--- config.mk ---
export PLATFORM = asap7
export DESIGN_NAME = edf_irq_gateway
export DESIGN_NICKNAME = d
export VERILOG_FILES = /design/src/rtl/edf_irq_gateway.sv
export SDC_FILE = /design/constraint.sdc
export NUM_CORES = 2
export LEC_CHECK = 0
export BUFFER_PORTS_ARGS = -buffer_cell BUFx2_ASAP7_75t_R
export CAP_MARGIN = 15
export CORE_ASPECT_RATIO = 1.2
export CORE_MARGIN = 2.5
export CORE_UTILIZATION = 55
export CORNER = BC
export DETAILED_ROUTE_END_ITERATION = 10
export PLACE_DENSITY = 0.76
export RECOVER_POWER = 25
export SYNTH_ARGS = -nofsm -noshare
export SYNTH_HDL_FRONTEND = slang
export SYNTH_SLANG_ARGS = --single-unit
--- constraint.sdc ---
# times in ps, capacitances in fF
create_clock -name clk_i -period 1025 [get_ports clk_i]
set_input_delay 51.25 -clock clk_i [delete_from_list [all_inputs] [get_ports clk_i]]
set_output_delay 51.25 -clock clk_i [all_outputs]
set_load 0.5 [all_outputs]
--- src/rtl/edf_irq_gateway.sv ---
// ---------------------------------------------------------------------------
// edf_irq_gateway
//
// Front end of the EDF interrupt controller. Raw interrupt lines are
// (optionally) synchronised, turned into edge- or level-triggered events,
// and latched as per-line pending bits. Every accepted event stamps an
// absolute deadline = current timebase + the line's relative deadline, so
// the arbitration stage downstream can pick the most urgent pending line.
//
// Ports:
//   clk_i          clock
//   rst_i          synchronous reset, active-high
//   irq_i          raw interrupt lines, one bit per line
//   cfg_we_i       configuration write strobe
//   cfg_idx_i      line addressed by the configuration write
//   cfg_en_i       line enable written by cfg_we_i
//   cfg_level_i    trigger mode written by cfg_we_i (1 = level, 0 = edge)
//   cfg_rel_dl_i   relative deadline written by cfg_we_i
//   claim_valid_i  claim strobe from the arbitration stage
//   claim_id_i     line being claimed
//   time_o         free-running timebase
//   pend_o         pending bit per line
//   abs_dl_o       absolute deadline per line, line i at [i*TimeWidth +: TimeWidth]
//   lost_o         sticky: an edge event hit a line that was already pending
// ---------------------------------------------------------------------------
module edf_irq_gateway #(
  parameter int NrIrqs     = 32,
  parameter bit IsAsync    = 1'b1,
  parameter int SyncStages = 2,
  parameter int TimeWidth  = 16,
  parameter int IrqIdWidth = 8
) (
  input  logic                        clk_i,
  input  logic                        rst_i,
  input  logic [NrIrqs-1:0]           irq_i,
  input  logic                        cfg_we_i,
  input  logic [IrqIdWidth-1:0]       cfg_idx_i,
  input  logic                        cfg_en_i,
  input  logic                        cfg_level_i,
  input  logic [TimeWidth-1:0]        cfg_rel_dl_i,
  input  logic                        claim_valid_i,
  input  logic [IrqIdWidth-1:0]       claim_id_i,
  output logic [TimeWidth-1:0]        time_o,
  output logic [NrIrqs-1:0]           pend_o,
  output logic [NrIrqs*TimeWidth-1:0] abs_dl_o,
  output logic [NrIrqs-1:0]           lost_o
);

  logic [TimeWidth-1:0] time_q;
  logic [NrIrqs-1:0]    s_line;
  logic [NrIrqs-1:0]    d_q;
  logic [NrIrqs-1:0]    en_q;
  logic [NrIrqs-1:0]    level_q;
  logic [NrIrqs-1:0]    pend_q;
  logic [NrIrqs-1:0]    lost_q;
  logic [TimeWidth-1:0] rel_dl_q [NrIrqs];
  logic [TimeWidth-1:0] abs_dl_q [NrIrqs];

  logic [NrIrqs-1:0]    ev;
  logic [NrIrqs-1:0]    claim_hit;
  logic [NrIrqs-1:0]    cfg_hit;

  // Synchroniser chain for asynchronous sources. The whole chain is cleared
  // by reset so a sample in flight when reset hits can never show up as a
  // late event afterwards. Synchronous sources bypass the chain entirely.
  if (IsAsync) begin : g_sync
    logic [NrIrqs-1:0] sync_q [SyncStages];

    always_ff @(posedge clk_i) begin
      if (rst_i) begin
        for (int k = 0; k < SyncStages; k++) sync_q[k] <= '0;
      end else begin
        sync_q[0] <= irq_i;
        for (int k = 1; k < SyncStages; k++) sync_q[k] <= sync_q[k-1];
      end
    end

    assign s_line = sync_q[SyncStages-1];
  end else begin : g_nosync
    assign s_line = irq_i;
  end

  // Decode claims and config writes into one-hot per-line strobes and form
  // the per-line event. Out-of-range indices simply match no line. Level
  // lines only raise an event while not pending, so holding a level line
  // high re-pends it right after a claim instead of flagging lost events.
  always_comb begin
    ev        = '0;
    claim_hit = '0;
    cfg_hit   = '0;
    for (int i = 0; i < NrIrqs; i++) begin
      claim_hit[i] = claim_valid_i && (claim_id_i == IrqIdWidth'(i));
      cfg_hit[i]   = cfg_we_i && (cfg_idx_i == IrqIdWidth'(i));
      ev[i]        = en_q[i] & s_line[i] & (level_q[i] ? ~pend_q[i] : ~d_q[i]);
    end
  end

  // Timebase, edge-delay flops, configuration and per-line pending state.
  // Priority per line, lowest to highest: claim clears pend; an event (which
  // also wins over a same-cycle claim) sets pend and re-stamps the deadline;
  // an edge event on a pending, unclaimed line only marks it lost; finally a
  // config write clears lost, and a disabling write also drops pend. Events
  // are judged against the configuration held before a same-cycle write.
  always_ff @(posedge clk_i) begin
    if (rst_i) begin
      time_q  <= '0;
      d_q     <= '0;
      en_q    <= '0;
      level_q <= '0;
      pend_q  <= '0;
      lost_q  <= '0;
      for (int i = 0; i < NrIrqs; i++) begin
        rel_dl_q[i] <= '0;
        abs_dl_q[i] <= '0;
      end
    end else begin
      time_q <= time_q + TimeWidth'(1);
      d_q    <= s_line;
      for (int i = 0; i < NrIrqs; i++) begin
        if (cfg_hit[i]) begin
          en_q[i]     <= cfg_en_i;
          level_q[i]  <= cfg_level_i;
          rel_dl_q[i] <= cfg_rel_dl_i;
        end

        if (ev[i] && (!pend_q[i] || claim_hit[i])) begin
          pend_q[i]   <= 1'b1;
          abs_dl_q[i] <= time_q + rel_dl_q[i];
        end else if (ev[i]) begin
          lost_q[i] <= 1'b1;
        end else if (claim_hit[i]) begin
          pend_q[i] <= 1'b0;
        end

        if (cfg_hit[i]) begin
          lost_q[i] <= 1'b0;
          if (!cfg_en_i) pend_q[i] <= 1'b0;
        end
      end
    end
  end

  // Flatten the per-line deadlines onto the output bus.
  always_comb begin
    abs_dl_o = '0;
    for (int i = 0; i < NrIrqs; i++) begin
      abs_dl_o[i*TimeWidth +: TimeWidth] = abs_dl_q[i];
    end
  end

  assign time_o = time_q;
  assign pend_o = pend_q;
  assign lost_o = lost_q;

endmodule

== Yosys cells after proc, flatten, opt, wreduce, memory -nomap -nowiden ==
Memories as Yosys holds them, arrays and structs flattened.
Index checks and enable logic that the tools add are counted.
Operators by class
  reductions and logical operators: 226
  add/subtract/negate cells: 33
  muxes and demuxes: 453
  bitwise operators: 226
  eq/ne operators: 62
Operators with widths (count)
  $mux W16: 64
  $add A16 B16 Y16: 32
  $mux W1: 387
  $eq A8 B5 Y1 const B: 32
  $eq A8 B4 Y1 const B: 16
  $logic_and A1 B1 Y1: 96
  $not A1 Y1: 96
  $or A1 B1 Y1: 66
  $and A1 B1 Y1: 64
  $eq A8 B3 Y1 const B: 8
  $mux W32: 2
  $reduce_and A2 Y1: 32
  $reduce_or A2 Y1: 32
  $eq A8 B2 Y1 const B: 4
  $logic_not A1 Y1: 32
  $logic_or A1 B1 Y1: 32
  $add A16 B1 Y16 const B: 1
  $eq A8 B1 Y1 const B: 2
  $logic_not A8 Y1: 2
Storage, ports and cells
  register bits after elaboration: 176
  memories kept: 3
  logic and storage cells: 1102
  memory bits (writable): 1088
  output and inout bits: 592
Memory list
  abs_dl_q: depth 32, bits a word 16, rd ports 32, clocked after Yosys merged registers in 0, write ports 32, RTL line 57  | logic [TimeWidth-1:0] abs_dl_q [NrIrqs];
  rel_dl_q: depth 32, bits a word 16, rd ports 32, clocked after Yosys merged registers in 0, write ports 32, RTL line 56  | logic [TimeWidth-1:0] rel_dl_q [NrIrqs];
  g_sync.sync_q: depth 2, bits a word 32, rd ports 2, clocked after Yosys merged registers in 0, write ports 2, RTL line 67  | logic [NrIrqs-1:0] sync_q [SyncStages];

== Logic depth before layout (Yosys ltp) ==
  word-level depth: 8
  mapped depth: 13

== Least setup slack after synthesis ==
No wires, ideal clock.
  kind: reg2reg
  start: register time_q[1], in the netlist time_o[1]
  end: memory abs_dl_q[22][14], in the netlist abs_dl_q[1][110]
  library setup time: 15.2 ps
  arrival time: 480.0 ps
  stages on the path, launching flop included: 12
  setup slack: 529.8 ps
  cells stage by stage: DFFHQNx1 > BUFx2 > BUFx2 > INVx1 > FAx1 > MAJx2 > MAJx2 > OA211x2 > OA31x2 > OA211x2 > XNOR2x2 > OA211x2
RTL lines
  from (decl): RTL line 49  | logic [TimeWidth-1:0] time_q;
  from (signal assigned): RTL line 117  | time_q <= time_q + TimeWidth'(1);
  to (decl): RTL line 57

==> qor.yml <==
criticalPathCategory: "input port to flip-flop"
port_buffers: 661
hp-class: "input port to flip-flop"
finalHoldViolCount: 0
cts_buffers: 67
worst_pin_slew_ps: 412.8
clkLatencyLatePin_ps: 84
synth_cells: 7768
ys_seq_area_frac: 0.3468
synth_top_area_share: 0.3468
rrSetupSlack_ps: 574
cp_max_fo: 155
slew_viol_final: 82
clock_path_buffers: 3
syn_area_um2: 1063
startpoint_type: "input port"
layout_common_cells: "DFFHQNx1, NAND2x1, BUFx2, OA211x2, INVx1"
place_area_um2: 1086
crit_slowest_cell: "NAND3x1"
grt_pass1_wl_um: 39970
cts-root-buf: "BUFx16f"
crit_path_end: "abs_dl_q[1][95]$_SDFFCE_PP0P_"
initial_core_util: 0.5550
cp-startpoint: "rst_i"
vdd_ir_drop_max_uv: 2444
synth_seq_cells: 1264
synth_fp_nets: 7870
drc: 0
status: "finished, violations left"
synth_top_area_cell: "DFFHQNx1"
tritoncts: "done"
syn_avg_cell_area_um2: 0.1368
dr.pass1.iters: 4
coreArea_um2: 1915
wl_per_cell_um: 3.303
diodes: 0
cp.required_ps: 1097
stdcell_area_um2: 1135
fmax_mhz: 1827
worst_clock_skew_ps: 10.20
final.period_utilization: 0.5341
die_area_um2: 2398
postCtsResizedCells: 0
worst_path_most_repeated_cell: "BUFx2"
worst_hold_slack_ps: 14.32
cp-end-kind: "flip-flop"
wl_m2_um: 9730
routed_via_density: 8.626
power_mw: 3.824
grt_max_degree: 156
rr_worst_depth: 8
power_density_nw_per_um2: 3370
fp.dieW_um: 45.13
vias: 73910
gp_congestion: 0.6027
final_common_cell: "DFFHQNx1"
wirelength_um: 28300
path_cells: "BUFx2 -> BUFx2 -> INVx1 -> BUFx2 -> BUFx6f -> NAND3x1 -> OAI22x1"
r2r-end: "abs_dl_q[1][207]$_SDFFCE_PP0P_"
ys.warnings.count: 1
path_clk_slew_ps: 13
h-tree-depth: 3
slowest_delay_ps: 132
grt_remaining_overflow: 0
first_iter_violations: 1967
grt_setup_unrepaired: "false"
r2r_start: "time_o[2]$_SDFF_PP0_"
layout_min_cycle_time_ps: 547.5
route.m4.wl_um: 3667
areaGrowthSynthToFinish_pct: 6.765
grt_pass1_vias: 64290
rows: 177
max_slew_margin: -0.2901
setup_viol: 0
p_leak_nw: 806.6
violations: "max-capacitance violations, max-slew violations"
ant_nets: 0
ios: 662
fin_setup_tns_ps: 0
dp_hpwl_um: 19510
cts_num_sinks: 1264
yosys.cell_types.count: 39
arrival_ps: 619
nets: 8172
ys_top_cells_by_area: "DFFHQNx1, OA211x2, XNOR2x2"
drive_gt1_frac: 0.4990
grtUsageTotal: 0.1342
fill_cells: 9295
m3_length_um: 14070
fp.dieH_um: 53.15
cap_violations: 1
-- registers in the layout (all words and copies together), names as in the netlist --
signal         flops
level_q           32
rel_dl_q         512
pend_o            32
lost_o            32
en_q              32
d_q               32
time_o            16
g_sync.sync_q     64
abs_dl_q         512
-- cell type report --
cell class              instances  area [µm²]  share of cell area
multi-input cells            5229       620.9              0.5472
flip-flops and latches       1264       369.0              0.3252
repair buffers                818       61.91             0.05456
clock buffers                  98       35.34             0.03115
inverters                     690       30.21             0.02663
well taps                     443       12.92             0.01139
clock inverters                26       4.345            0.003829
-- worst min path at each step --
stage / start / depth (start not counted) / endpoint / slack (ps)
finish: irq_i[29] / 4 / g_sync.sync_q[0][29]$_SDFF_PP0_ / 14
global route: irq_i[29] / 4 / g_sync.sync_q[0][29]$_SDFF_PP0_ / 8
CTS: irq_i[3] / 5 / g_sync.sync_q[0][3]$_SDFF_PP0_ / 0.2
detailed placement: g_sync.sync_q[0][12]$_SDFF_PP0_ / 1 / g_sync.sync_q[0][44]$_SDFF_PP0_ / 33
global placement: g_sync.sync_q[0][20]$_SDFF_PP0_ / 1 / g_sync.sync_q[0][52]$_SDFF_PP0_ / 33
floorplan: g_sync.sync_q[0][0]$_SDFF_PP0_ / 1 / g_sync.sync_q[0][32]$_SDFF_PP0_ / 33
-- what timing repair did --
action                    CTS  global route
setup buffers               0             0
hold buffers              106             0
hold endpoints to repair   39             0
-- cells in the mapped netlist --
cell / count
NAND2x1: 839
OA222x2: 28
NAND3x1: 12
AOI22x1: 5
BUFx3: 16
OAI22x1: 405
XNOR2x2: 493
OR3x1: 143
BUFx4: 4
XNOR2x1: 1
OA31x2: 28
DFFHQNx1: 1264
AO221x1: 7
OAI21x1: 52
AOI21x1: 51
OR2x2: 346
AO32x1: 3
AND2x2: 163
AO211x2: 1
XOR2x2: 474
FAx1: 32
MAJx2: 355
AO22x1: 3
OR3x2: 1
BUFx2: 564
AND5x1: 1
OA221x2: 25
NOR2x1: 107
AND4x1: 8
NOR3x1: 22
OA21x2: 360
BUFx6f: 1
AO21x1: 247
OA211x2: 755
AND3x1: 64
OR5x1: 32
OA22x2: 66
OR4x1: 100
INVx1: 690
-- layer usage --
layer | track usage | vias to the layer above
M1 | - | 26990
M7 | 0 | -
M4 | 0.04637 | 645
M2 | 0.2932 | 41300
M5 | 0.02593 | 10
M6 | 0 | 2
M3 | 0.2838 | 4966
-- report_power, final --
group	switching, mW	leakage [nW]	total, mW	internal, mW
clock network	0.724	38.7	1.77	1.05
registers	0.0111	210	1.88	1.86
logic	0.115	558	0.176	0.0608
-- stage by stage --
stage	setup WS, ps	utilization	std cells
after floorplan	529.8	-	7768
after global placement	585.3	0.5669	8331
after CTS	593.8	0.5921	8564
final	477.5	0.5925	8568
after detailed placement	601.1	0.5674	8334
after global routing	494.0	0.5925	8568
-- cell families after synthesis --
family / synth area share
and+or+nand+nor: 0.1560
xor gates and xnor gates: 0.1461
AOI/OAI and AO/OA: 0.2321
adders and majority gates: 0.04998
DFF: 0.3468
buffers and inverters: 0.06893
-- worst max-delay path: cells and delay by family --
kind / cells / cell delay (ps)
AOI/OAI and AO/OA: 1 / 23
buffers and inverters: 5 / 287
and+or+nand+nor: 1 / 132
Power figures use the tool's default switching activity.
